<file path="src/rtl/svc_rv_pkg.sv">
// Shared register-index definitions for the RV pipeline hazard logic
// (scoreboard, forwarding and hazard units).
package svc_rv_pkg;

  localparam int unsigned NUM_REGS = 32;

  typedef logic [4:0]          reg_idx_t;
  typedef logic [NUM_REGS-1:0] reg_mask_t;

  localparam reg_idx_t REG_X0 = 5'd0;

  // One-hot mask for a register index. x0 is not special-cased here;
  // callers gate x0 themselves.
  function automatic reg_mask_t reg_onehot(input reg_idx_t r);
    reg_mask_t m;
    m    = '0;
    m[r] = 1'b1;
    return m;
  endfunction

endpackage

</file>
<file path="src/rtl/svc_rv_scoreboard.sv">
// Tracks registers that have outstanding long-latency writes. ID is stalled
// on RAW/WAW against a pending register, or when the tracker is full.
module svc_rv_scoreboard
  import svc_rv_pkg::*;
#(
  parameter int unsigned XLEN        = 32,
  parameter int unsigned MAX_PENDING = 4,
  parameter bit          BYPASS_DONE = 1'b1
) (
  input  logic                               clk,
  input  logic                               rst_n,
  input  logic [4:0]                         rs1_id,
  input  logic [4:0]                         rs2_id,
  input  logic                               rs1_used_id,
  input  logic                               rs2_used_id,
  input  logic [4:0]                         rd_id,
  input  logic                               reg_write_id,
  input  logic                               long_id,
  input  logic                               issue_id,
  input  logic                               done_valid,
  input  logic [4:0]                         done_rd,
  output logic                               stall_id,
  output logic [31:0]                        pending,
  output logic [$clog2(MAX_PENDING+1)-1:0]   pending_cnt,
  output logic                               err_spurious
);

  localparam int unsigned CNT_W = $clog2(MAX_PENDING + 1);

  reg_mask_t         pending_q, pending_d;
  logic [CNT_W-1:0]  cnt_q, cnt_d;
  logic              err_q, err_d;

  reg_idx_t          rs1, rs2, rd, drd;
  logic              clr_hit, spurious, bypass_hit;
  logic              rs1_hz, rs2_hz, waw, full, stall;
  logic              set_hit;
  reg_mask_t         clr_mask, set_mask;

  always_comb begin
    rs1 = rs1_id;
    rs2 = rs2_id;
    rd  = rd_id;
    drd = done_rd;

    clr_hit    = done_valid && (drd != REG_X0) && pending_q[drd];
    spurious   = done_valid && (drd != REG_X0) && !pending_q[drd];
    // A completion this cycle is already on its way to the regfile, so with
    // bypass enabled it no longer blocks readers or writers of that register.
    bypass_hit = BYPASS_DONE && clr_hit;

    rs1_hz = rs1_used_id && (rs1 != REG_X0) && pending_q[rs1]
             && !(bypass_hit && (drd == rs1));
    rs2_hz = rs2_used_id && (rs2 != REG_X0) && pending_q[rs2]
             && !(bypass_hit && (drd == rs2));
    waw    = reg_write_id && (rd != REG_X0) && pending_q[rd]
             && !(bypass_hit && (drd == rd));
    full   = reg_write_id && long_id && (rd != REG_X0)
             && (cnt_q == CNT_W'(MAX_PENDING)) && !clr_hit;
    stall  = rs1_hz || rs2_hz || waw || full;

    set_hit = issue_id && !stall && reg_write_id && long_id && (rd != REG_X0);

    clr_mask = clr_hit ? reg_onehot(drd) : '0;
    set_mask = set_hit ? reg_onehot(rd)  : '0;

    // Set is applied after clear so a same-cycle complete+reissue keeps the bit.
    pending_d    = (pending_q & ~clr_mask) | set_mask;
    pending_d[0] = 1'b0;

    cnt_d = cnt_q + CNT_W'(set_hit) - CNT_W'(clr_hit);
    err_d = err_q | spurious;
  end

  always_ff @(posedge clk or negedge rst_n) begin
    if (!rst_n) begin
      pending_q <= '0;
      cnt_q     <= '0;
      err_q     <= 1'b0;
    end else begin
      pending_q <= pending_d;
      cnt_q     <= cnt_d;
      err_q     <= err_d;
    end
  end

  assign stall_id     = stall;
  assign pending      = pending_q;
  assign pending_cnt  = cnt_q;
  assign err_spurious = err_q;

  a_params: assert property (@(posedge clk)
    (MAX_PENDING >= 1) && (MAX_PENDING <= 31) && (XLEN >= 32));

  a_x0_clear: assert property (@(posedge clk) disable iff (!rst_n)
    pending_q[0] == 1'b0);

  a_cnt_popcount: assert property (@(posedge clk) disable iff (!rst_n)
    $countones(pending_q) == int'(cnt_q));

  a_cnt_bound: assert property (@(posedge clk) disable iff (!rst_n)
    int'(cnt_q) <= int'(MAX_PENDING));

  a_no_issue_on_stall: assert property (@(posedge clk) disable iff (!rst_n)
    !(issue_id && stall));

endmodule

</file>
<file path="config.mk">
export PLATFORM = asap7
export DESIGN_NAME = svc_rv_scoreboard
export DESIGN_NICKNAME = d
export VERILOG_FILES = /design/src/rtl/svc_rv_pkg.sv /design/src/rtl/svc_rv_scoreboard.sv
export SDC_FILE = /design/constraint.sdc
export NUM_CORES = 1
export LEC_CHECK = 0
export BUFFER_PORTS_ARGS = -buffer_cell BUFx2_ASAP7_75t_R
export CORE_MARGIN = 0.75
export CORE_UTILIZATION = 53
export CORNER = TC
export CTS_CLUSTER_DIAMETER = 10
export DETAILED_ROUTE_END_ITERATION = 7
export PLACE_DENSITY = 0.8
export RECOVER_POWER = 100
export SETUP_SLACK_MARGIN = 10.0
export SYNTH_ARGS = -nofsm -noshare
export SYNTH_HDL_FRONTEND = slang
export SYNTH_SLANG_ARGS = --single-unit
</file>
<file path="constraint.sdc">
# times in ps, capacitances in fF
create_clock -name clk -period 570 [get_ports clk]
set_input_delay 114 -clock clk [delete_from_list [all_inputs] [get_ports clk]]
set_output_delay 114 -clock clk [all_outputs]
set_load 2 [all_outputs]
</file>
<file path="asap7_excerpts/config.mk">
# Some lines of asap7/config.mk
# A value set with ?= is a default, which the design's own settings replace.
export DONT_USE_CELLS          = *x1p*_ASAP7* *xp*_ASAP7*
export DONT_USE_CELLS          += SDF* ICG*
export IO_PLACER_H             ?= M4
export IO_PLACER_V             ?= M5
export PLACE_DENSITY ?= 0.60
export MIN_ROUTING_LAYER       ?= M2
export MIN_CLK_ROUTING_LAYER   ?= M4
export MAX_ROUTING_LAYER       ?= M7
</file>
<file path="asap7_excerpts/tech.lef">
# Some lines of asap7/lef/asap7_tech_1x_201209.lef
LAYER M2
  TYPE ROUTING ;
  DIRECTION HORIZONTAL ;
  WIDTH 0.018 ;
  PITCH 0.045 0.036 ;
END M2
LAYER M3
  TYPE ROUTING ;
  DIRECTION VERTICAL ;
  PITCH 0.036 ;
  WIDTH 0.018 ;
END M3
LAYER M4
  TYPE ROUTING ;
  DIRECTION HORIZONTAL ;
  PITCH 0.048 ;
  WIDTH 0.024 ;
END M4
LAYER M5
  TYPE ROUTING ;
  DIRECTION VERTICAL ;
  PITCH 0.048 ;
  WIDTH 0.024 ;
END M5
LAYER M6
  TYPE ROUTING ;
  DIRECTION HORIZONTAL ;
  PITCH 0.064 ;
  WIDTH 0.032 ;
END M6
LAYER M7
  TYPE ROUTING ;
  DIRECTION VERTICAL ;
  PITCH 0.064 ;
  WIDTH 0.032 ;
  TYPE ROUTING ;
  DIRECTION VERTICAL ;
END M7
# Some lines of asap7/lef/asap7sc7p5t_28_R_1x_220121a.lef
SITE asap7sc7p5t
  CLASS CORE ;
  SIZE 0.054 BY 0.270 ;
END asap7sc7p5t
</file>
<file path="asap7_excerpts/setRC.tcl">
# Some lines of asap7/setRC.tcl
# Resistance in kohm and capacitance in fF, per um of wire. Final timing uses extracted values instead.
set_layer_rc -layer M2 -resistance 4.62311E-02 -capacitance 1.84542E-01
set_layer_rc -layer M3 -resistance 3.63251E-02 -capacitance 1.53955E-01
set_layer_rc -layer M4 -resistance 2.03083E-02 -capacitance 1.89434E-01
set_layer_rc -layer M5 -resistance 1.93005E-02 -capacitance 1.71593E-01
set_layer_rc -layer M6 -resistance 1.18619E-02 -capacitance 1.76146E-01
set_layer_rc -layer M7 -resistance 1.25311E-02 -capacitance 1.47030E-01
set_wire_rc -signal -resistance 3.23151E-02 -capacitance 1.73323E-01
set_wire_rc -clock -resistance 5.13971E-02 -capacitance 1.44549E-01
</file>
<file path="asap7_excerpts/cells.lib">
/* Parts of the Liberty data used for synthesis and timing (excerpt, values as in the source). It
   holds, for a selection of cell families, the type with the most total area after synthesis. It
   also covers part of the worst setup path after synthesis. Some of that path's arcs have their
   delay table, with only the index points near the path's slews and loads. Units and nominal
   conditions, the same in each file, are given once. Everything else is left out. */
/* asap7/lib/NLDM/asap7sc7p5t_AO_RVT_TT_nldm_211120.lib.gz */
library (asap7sc7p5t_AO_RVT_TT_nldm_211120) {
  delay_model : table_lookup;
  capacitive_load_unit (1,ff);
  leakage_power_unit : "1pW";
  time_unit : "1ps";
  voltage_unit : "1V";
  input_threshold_pct_fall : 50;
  input_threshold_pct_rise : 50;
  nom_temperature : 25;
  nom_voltage : 0.7;
  output_threshold_pct_fall : 50;
  output_threshold_pct_rise : 50;
  slew_lower_threshold_pct_fall : 10;
  slew_lower_threshold_pct_rise : 10;
  slew_upper_threshold_pct_fall : 90;
  slew_upper_threshold_pct_rise : 90;
  operating_conditions (PVT_0P7V_25C) {
    process : 1;
    temperature : 25;
    voltage : 0.7;
  }
  cell (AO21x1_ASAP7_75t_R) {
    area : 0.08748;
    leakage_power () {
      value : 121.333;
    }
    pin (Y) {
      direction : output;
      function : "(A1 * A2) + (B)";
      max_capacitance : 46.08;
    }
    pin (A1) {
      direction : input;
      capacitance : 0.556025;
    }
    pin (A2) {
      direction : input;
      capacitance : 0.57002;
    }
    pin (B) {
      direction : input;
      capacitance : 0.570737;
    }
  }
}
/* asap7/lib/NLDM/asap7sc7p5t_INVBUF_RVT_TT_nldm_220122.lib.gz */
library (asap7sc7p5t_INVBUF_RVT_TT_nldm_211120) {
  lu_table_template (delay_template_7x7_x1) {
    variable_1 : input_net_transition;
    variable_2 : total_output_net_capacitance;
  }
  cell (BUFx3_ASAP7_75t_R) {
    area : 0.08748;
    pin (Y) {
      direction : output;
      function : "A";
      max_capacitance : 92.16;
      timing () {
        related_pin : "A";
        timing_sense : positive_unate;
        timing_type : combinational;
        cell_fall (delay_template_7x7_x1) {
          index_1 ("10, 20, 40");
          index_2 ("2.88, 5.76, 11.52");
          values ( \
            "20.5664, 24.3236, 30.9962", \
            "24.2364, 27.9728, 34.4761", \
            "30.5576, 34.4179, 41.1153" \
          );
        }
      }
    }
    pin (A) {
      direction : input;
      capacitance : 0.62959;
    }
  }
  cell (INVx1_ASAP7_75t_R) {
    area : 0.04374;
    pin (Y) {
      direction : output;
      function : "!A";
      max_capacitance : 46.08;
      timing () {
        related_pin : "A";
        timing_sense : negative_unate;
        timing_type : combinational;
        cell_fall (delay_template_7x7_x1) {
          index_1 ("10, 20");
          index_2 ("1.44, 2.88");
          values ( \
            "10.1596, 14.8368", \
            "13.3743, 18.4017" \
          );
        }
      }
    }
    pin (A) {
      direction : input;
      capacitance : 0.619928;
    }
  }
}
/* asap7/lib/NLDM/asap7sc7p5t_OA_RVT_TT_nldm_211120.lib.gz */
library (asap7sc7p5t_OA_RVT_TT_nldm_211120) {
  lu_table_template (delay_template_7x7_x1) {
    variable_1 : input_net_transition;
    variable_2 : total_output_net_capacitance;
  }
  cell (OA211x2_ASAP7_75t_R) {
    area : 0.11664;
    leakage_power () {
      value : 158.446;
    }
    pin (Y) {
      direction : output;
      function : "(A1 * B * C) + (A2 * B * C)";
      max_capacitance : 92.16;
      timing () {
        related_pin : "A1";
        timing_sense : positive_unate;
        timing_type : combinational;
        cell_fall (delay_template_7x7_x1) {
          index_1 ("10, 20");
          index_2 ("1.44, 2.88, 5.76");
          values ( \
            "32.9037, 36.8356, 43.1907", \
            "35.2463, 39.199, 45.577" \
          );
        }
      }
    }
    pin (A1) {
      direction : input;
      capacitance : 0.488092;
    }
    pin (A2) {
      direction : input;
      capacitance : 0.516908;
    }
    pin (B) {
      direction : input;
      capacitance : 0.393812;
    }
    pin (C) {
      direction : input;
      capacitance : 0.404454;
    }
  }
}
/* asap7/lib/NLDM/asap7sc7p5t_SEQ_RVT_TT_nldm_220123.lib */
library (asap7sc7p5t_SEQ_RVT_TT_nldm_220123) {
  cell (DFFASRHQNx1_ASAP7_75t_R) {
    area : 0.37908;
    leakage_power () {
      value : 288.555;
    }
    pin (QN) {
      direction : output;
      function : "IQN";
      max_capacitance : 46.08;
    }
    pin (CLK) {
      direction : input;
      capacitance : 0.462899;
    }
    pin (D) {
      direction : input;
      capacitance : 0.561679;
    }
    pin (RESETN) {
      direction : input;
      capacitance : 0.73979;
    }
    pin (SETN) {
      direction : input;
      capacitance : 1.07945;
    }
    ff (IQN,IQNN) {
      clear : "!SETN";
      clocked_on : "CLK";
      next_state : "!D";
      preset : "!RESETN";
    }
  }
}
/* asap7/lib/NLDM/asap7sc7p5t_SIMPLE_RVT_TT_nldm_211120.lib.gz */
library (asap7sc7p5t_SIMPLE_RVT_TT_nldm_211120) {
  lu_table_template (delay_template_7x7_x1) {
    variable_1 : input_net_transition;
    variable_2 : total_output_net_capacitance;
  }
  cell (NAND2x1_ASAP7_75t_R) {
    area : 0.08748;
    leakage_power () {
      value : 91.2355;
    }
    pin (Y) {
      direction : output;
      function : "(!A) + (!B)";
      max_capacitance : 46.08;
    }
    pin (A) {
      direction : input;
      capacitance : 0.990183;
    }
    pin (B) {
      direction : input;
      capacitance : 0.990331;
    }
  }
  cell (OR4x1_ASAP7_75t_R) {
    area : 0.10206;
    pin (Y) {
      direction : output;
      function : "(A) + (B) + (C) + (D)";
      max_capacitance : 46.08;
      timing () {
        related_pin : "C";
        timing_sense : positive_unate;
        timing_type : combinational;
        cell_fall (delay_template_7x7_x1) {
          index_1 ("5, 10");
          index_2 ("1.44, 2.88");
          values ( \
            "40.037, 46.6531", \
            "41.0928, 47.6996" \
          );
        }
      }
    }
    pin (A) {
      direction : input;
      capacitance : 0.596175;
    }
    pin (B) {
      direction : input;
      capacitance : 0.551855;
    }
    pin (C) {
      direction : input;
      capacitance : 0.547777;
    }
    pin (D) {
      direction : input;
      capacitance : 0.567232;
    }
  }
}
</file>
* Word level (Yosys, flattened, before mapping)
Cells that the tools add are included.
Widths: inputs -> output; s select.
** Storage, ports and cells
- Register bits :: 35
- Bits in latches :: 0
- RAM bits :: 0
- Bits in read-only memories :: 0
- Output and inout port bits :: 37
- Memories kept :: 0
** Cells by class
- $add $sub $neg :: 2
- Multiply operators :: 0
- Divide/modulo/power cells :: 0
- Magnitude comparators :: 6
- Eq/ne operators :: 4
- Shift-type cells :: 0
- Muxes and demuxes :: 14
- Bitwise logic cells :: 4
- Reduce and logical (&&, ||, !) cells :: 38
** Operator list (number)
- $mux 32 :: 2
- $and 32x32->32 :: 1
- $not 32->32 :: 1
- $or 32x32->32 :: 1
- $logic_and 1x1->1 :: 25
- $lt 5x6->1 const B :: 4
- $bmux 1 s5 :: 4
- $reduce_bool 5->1 :: 4
- $eq 5x5->1 :: 3
- $demux 1 s5 :: 2
- $ge 5x1->1 const B :: 2
- $logic_not 1->1 :: 6
- $mux 1 :: 6
- $add 3x1->3 :: 1
- $eq 3x3->1 const B :: 1
- $logic_or 1x1->1 :: 3
- $sub 3x1->3 :: 1
- $or 1x1->1 :: 1

* Logic depth before layout (Yosys ltp)
- Word-level depth :: 16
- Gate-level depth with buffers :: 15
- Gate-level depth less buffers :: 13

* Worst setup path after synthesis
Ideal clock, no wire load.
- Kind :: input to register
- Start point :: in done_rd[1]
- End point :: reg cnt_q[2] (netlist: pending_cnt[2])
- Setup time :: 18.9 ps
- Data arrival time :: 543.1 ps
- Data required time :: 551.1 ps
- Setup slack :: 8.0 ps
- Stages on the path :: 14
- Cell sequence :: BUFx4f -> BUFx3 -> OA211x2 -> OA21x2 -> OR4x1 -> OAI21x1 -> AO31x2 -> AOI221x1 -> INVx4 -> OA21x2 -> INVx1 -> FAx1 -> XNOR2x2 -> XNOR2x2
** Between the ends
- Word-level cells in the longest chain between the ends :: 16
- Elaborated cells on any way between the ends :: 29
- Classes of those cells :: add/sub: 2; eq/ne: 3; mux: 2; reduce/logical: 22
** RTL lines
- start: declaration :: line svc_rv_scoreboard.sv:21 : input logic [4:0] done_rd,
- $bmux 1 s5 or $reduce_bool 5->1 (tied branches) :: line svc_rv_scoreboard.sv:46 : clr_hit = done_valid && (drd != REG_X0) && pending_q[drd];
- $mux 1 (not written as such) or $logic_and 1x1->1 (tied branches) :: line svc_rv_scoreboard.sv:46
- $logic_and 1x1->1 :: line svc_rv_scoreboard.sv:46
- $logic_and 1x1->1, on equally long branches :: line svc_rv_scoreboard.sv:53, svc_rv_scoreboard.sv:55
- $logic_not 1->1, on equally long branches :: line svc_rv_scoreboard.sv:53, svc_rv_scoreboard.sv:55
- $logic_and 1x1->1, on equally long branches :: line svc_rv_scoreboard.sv:53, svc_rv_scoreboard.sv:55
- $logic_or 1x1->1 (2 in a row) :: line svc_rv_scoreboard.sv:60 : stall = rs1_hz || rs2_hz || waw || full;
- $logic_or 1x1->1 (*) :: line svc_rv_scoreboard.sv:60
- named net stall_id :: line svc_rv_scoreboard.sv:22 : output logic stall_id,
- $logic_not 1->1 (*) :: line svc_rv_scoreboard.sv:62 : set_hit = issue_id && !stall && reg_write_id && long_id && (rd != REG_X0);
- $logic_and 1x1->1 (*) (4 in a row) :: line svc_rv_scoreboard.sv:62
- $add 3x1->3 (*) :: line svc_rv_scoreboard.sv:71 : cnt_d = cnt_q + CNT_W'(set_hit) - CNT_W'(clr_hit);
- $sub 3x1->3 (*) :: line svc_rv_scoreboard.sv:71
- named net cnt_d[2] :: line svc_rv_scoreboard.sv:31 : logic [CNT_W-1:0] cnt_q, cnt_d;
- end signal: assignment :: line svc_rv_scoreboard.sv:82 : cnt_q <= cnt_d;
- end: declaration :: line svc_rv_scoreboard.sv:31
The timed path passes the listed nets; every way through them passes the cells marked *. The select of a mux whose other input is x is not followed.

* Worst setup path after layout
- Start point :: in done_rd[1]
- End point :: out stall_id
** Between the ends
- Word-level cells in the longest chain between the ends :: 9
- Elaborated cells on any way between the ends :: 22
- Classes of those cells :: eq/ne: 3; mux: 2; reduce/logical: 17
** RTL lines (line)
- $bmux 1 s5 or $reduce_bool 5->1 (tied branches) :: svc_rv_scoreboard.sv:46
- $mux 1 (not written as such) or $logic_and 1x1->1 (tied branches) :: svc_rv_scoreboard.sv:46
- $logic_and 1x1->1 :: svc_rv_scoreboard.sv:46
- $logic_and 1x1->1, on equally long branches :: svc_rv_scoreboard.sv:53, svc_rv_scoreboard.sv:55
- $logic_not 1->1, on equally long branches :: svc_rv_scoreboard.sv:53, svc_rv_scoreboard.sv:55
- $logic_and 1x1->1, on equally long branches :: svc_rv_scoreboard.sv:53, svc_rv_scoreboard.sv:55
- $logic_or 1x1->1 (2 in a row) :: svc_rv_scoreboard.sv:60
- $logic_or 1x1->1 (*) :: svc_rv_scoreboard.sv:60
- end: declaration :: svc_rv_scoreboard.sv:22
Every way passes the cells marked *; elsewhere a longest branch is shown, timed or not. The select of a mux whose other input is x is not followed.

* The excerpt's cells in the synthesized netlist
** Instances and area
- DFFASRHQNx1 :: number 35, total area 13.268 um^2
- OA211x2 :: number 51, total area 5.949 um^2
- NAND2x1 :: number 58, total area 5.074 um^2
- AO21x1 :: number 47, total area 4.112 um^2
- INVx1 :: number 59, total area 2.581 um^2
- BUFx3 :: number 8, total area 0.700 um^2
- OR4x1 :: number 6, total area 0.612 um^2
- types not in the excerpt (29) :: number 194, total area 20.951 um^2
- all cells :: number 458, total area 53.246 um^2

* Cell delays on the worst setup path before layout
Ideal clock, no wire load.
** Launch
- Kind :: input to register
- Arrival at the input port :: 114.0 ps
** Arcs
- BUFx4f :: arc A->Y, transitions fall->fall, slew at the input 0.0 ps, load capacitance 8.89 fF, arc delay 21.7 ps, arrival at the output 135.7 ps
- BUFx3 :: arc A->Y, transitions fall->fall, slew at the input 19.5 ps, load capacitance 4.88 fF, arc delay 26.6 ps, arrival at the output 162.3 ps
- OA211x2 :: arc A1->Y, transitions fall->fall, slew at the input 15.7 ps, load capacitance 0.58 fF, arc delay 31.9 ps, arrival at the output 194.2 ps
- OA21x2 :: arc A2->Y, transitions fall->fall, slew at the input 12.7 ps, load capacitance 0.55 fF, arc delay 23.8 ps, arrival at the output 218.0 ps
- OR4x1 :: arc C->Y, transitions fall->fall, slew at the input 8.4 ps, load capacitance 2.65 fF, arc delay 46.3 ps, arrival at the output 264.3 ps
- OAI21x1 :: arc A1->Y, transitions fall->rise, slew at the input 27.2 ps, load capacitance 3.88 fF, arc delay 30.0 ps, arrival at the output 294.4 ps
- AO31x2 :: arc B->Y, transitions rise->rise, slew at the input 43.0 ps, load capacitance 0.83 fF, arc delay 33.3 ps, arrival at the output 327.6 ps
- AOI221x1 :: arc B2->Y, transitions rise->fall, slew at the input 12.1 ps, load capacitance 6.97 fF, arc delay 50.6 ps, arrival at the output 378.3 ps
- INVx4 :: arc A->Y, transitions fall->rise, slew at the input 100.0 ps, load capacitance 5.00 fF, arc delay 27.7 ps, arrival at the output 406.0 ps
- OA21x2 :: arc A1->Y, transitions rise->rise, slew at the input 32.8 ps, load capacitance 1.17 fF, arc delay 28.7 ps, arrival at the output 434.7 ps
- INVx1 :: arc A->Y, transitions rise->fall, slew at the input 11.7 ps, load capacitance 2.00 fF, arc delay 12.5 ps, arrival at the output 447.2 ps
- FAx1 :: arc B->CON, transitions fall->rise, slew at the input 16.0 ps, load capacitance 0.97 fF, arc delay 25.9 ps, arrival at the output 473.2 ps
- XNOR2x2 :: arc A->Y, transitions rise->fall, slew at the input 42.4 ps, load capacitance 0.84 fF, arc delay 42.1 ps, arrival at the output 515.3 ps
- XNOR2x2 :: arc B->Y, transitions fall->rise, slew at the input 10.4 ps, load capacitance 0.56 fF, arc delay 27.9 ps, arrival at the output 543.1 ps
** At the end point
- Data arrival time :: 543.1 ps
- Data required time :: 551.1 ps
- Setup slack :: 8.0 ps

==> out/results.ini <==
[route]
firstDrtPassIters = 4
drt_wl_total_um = 1380
drc = 0
wl_per_cell_um = 2.19
drt-vias-per-instance = 7.69
antenna_left = 0
drt_iter0_markers = 161
vias = 4853

[timing]
fin_skew_ps = 5.77
layout_min_cycle_time_ps = 555
fin_setup_tns_ps = 0
tightest_slew_ps = 164
rsz0062_at_grt = no
maxSlewViolCount = 0
fmax_ghz = 1.80
min_period_over_period = 0.974
finalSetupViolCount = 0
hold_violations = 0
relSlewSlack = 0.488

[global_routing]
globalRouteOverflowTotal = 0
grt.total_usage = 0.123
grt_pass1_wl_um = 2140
grt_pass1_vias = 4296
grt_max_degree = 36

[cts]
numCtsBuffers = 5
cts_buffer_depth = 2
cts-root-buf = BUFx2
clock_latency_ps = 53
cts_sinks = 35
cts.hold.buffers_added = 0
clk_pin_slew_ps = 33
cts_tree = done
htreeDepth = 2

[final_layout]
layout.cells.most_common = BUFx2
num-fill-cells = 551
stdcell_count = 631
diodes = 0
area_delta_synth_final_pct = 16.5
seqCellArea_um2 = 13.3
drive_gt1_frac = 0.386
nNetsFinal = 587
layout_common_cells = 70 x BUFx2, 58 x INVx1, 58 x NAND2x1, 51 x OA211x2, 47 x AO21x1
multi_input_area_um2 = 34.0

[power_and_ir_drop]
power_leakage_nw = 44.7
p_per_area_nw_per_um2 = 5730
total_power_mw = 0.356
irDropWorstVdd_mv = 1.75

[setup_path]
startpoint = done_rd[1]
regToRegStartpoint = pending[3]
r2r-end = pending_cnt[2]
reg2reg_depth = 13
reg2reg_slack_ps = 72
crit_arrival_ps = 441
endpoint = stall_id
cp-end-kind = primary output
worstSetupPathType = primary input to primary output
cp_data_required_time_ps = 456
path_max_fanout = 26
start_kind = primary input

[run_status]
status = complete, no violations

[floorplan]
fp.dieArea_um2 = 133
placementRows = 36
start_util = 0.548
chipWidth_um = 11.5
core-area_um2 = 97.1
io_pins = 65
dieHeight_um = 11.5

[logic_synthesis]
ys_warn_count = 1
synth.avg_cell_area_um2 = 0.116
syn-cell-area_um2 = 53.2
yosysUniqueCellTypes = 36
ys_seq_elements = 35
ys.flop_type = DFFASRHQNx1
seq_area_frac_synth = 0.249
synthArstFlopShare = 1.00
synthCells = 458

[run]
maxCapViolCount = 0

[placement]
gp_congestion = 0.614
numPortBuffers = 63
dp_hpwl_um = 1080
dp.cells = 614

[hold_path]
min_path_type = flip-flop to flip-flop

-- cells by family after synthesis --
logic type / share of synthesized area
flops: 0.249
xor+xnor: 0.0512
other cells: 0.00164
buf+inv: 0.111
simple gates: 0.251
compound gates: 0.333
fa+ha+maj: 0.00383
-- critical path, stage by stage --
cell	delay [ps]
BUFx2	18
BUFx10	28
NAND2x1	12
OA211x2	36
OA21x2	26
OR4x1	46
OAI21x1	20
BUFx2	30
AOI221x1	42
INVx4	15
BUFx3	23
BUFx2	22
-- routing by layer --
metal  vias to the layer above  routed length (um)  track usage
M1                        1761                   -            -
M2                        2586                 436        0.281
M3                         451                 720        0.264
M4                          55                 184       0.0197
M5                           0                  39       0.0279
M6                           0                   0            0
M7                           -                   0            0
-- worst min-delay path by stage --
| stage | from | end | slack (ps) | depth (start not counted) |
|---|---|---|---|---|
| 2_1_floorplan | pending[1] | pending[1] | 67 | 2 |
| 3_3_place_gp | err_spurious | err_spurious | 67 | 2 |
| 3_5_place_dp | err_spurious | err_spurious | 67 | 2 |
| 4_1_cts | err_spurious | err_spurious | 66 | 2 |
| 5_1_grt | err_spurious | err_spurious | 70 | 2 |
| 6_report | err_spurious | err_spurious | 66 | 2 |
-- final cells by class --
| class | count | share of cell area |
|---|---|---|
| Multi-Input combinational cell | 326 | 0.547 |
| Sequential cell | 35 | 0.214 |
| Tap cell | 72 | 0.0339 |
| Clock inverter | 1 | 0.00118 |
| Clock buffer | 7 | 0.0120 |
| Tie cell | 36 | 0.0254 |
| Inverter | 60 | 0.0433 |
| Timing Repair Buffer | 94 | 0.123 |
-- flip-flops by register name (all words and copies together), names as in the netlist --
name	count
err_spurious	1
pending_cnt	3
pending	31
-- metrics by stage --
stage                     hold WS [ps]  area [um^2]  setup WS [ps]   util
final                             65.7         62.0           14.7  0.639
after global routing              69.7         62.0           8.14  0.639
after CTS                         65.9         61.1           10.9  0.629
after detailed placement          67.5         60.3           8.47  0.621
after global placement            67.1         60.3           17.1  0.621
after floorplan                   66.7         54.8           10.1      -
-- Yosys cell counts (7+ instances only) --
cell	count	area share
INVx1	59	0.048
OAI21x1	16	0.035
OA21x2	20	0.038
BUFx2	20	0.027
NOR2x1	7	0.012
XOR2x2	15	0.045
DFFASRHQNx1	35	0.25
OR3x1	18	0.030
OA211x2	51	0.11
AOI21x1	11	0.024
OR5x1	8	0.018
NAND2x1	58	0.095
AND3x1	28	0.046
BUFx3	8	0.013
AO21x1	47	0.077
AND2x2	18	0.030
-- timing repair --
action,in CTS,in global routing
resized for setup,0,7
setup endpoints to repair,0,1
hold endpoints to repair,0,0
setup buffers,0,8
-- report_power, final --
part,total (mW),internal [mW],switching [mW]
combinational,0.185,0.0927,0.0921
clock,0.0481,0.0228,0.0253
sequential,0.123,0.0937,0.0290
Power figures use the tool's default switching activity.
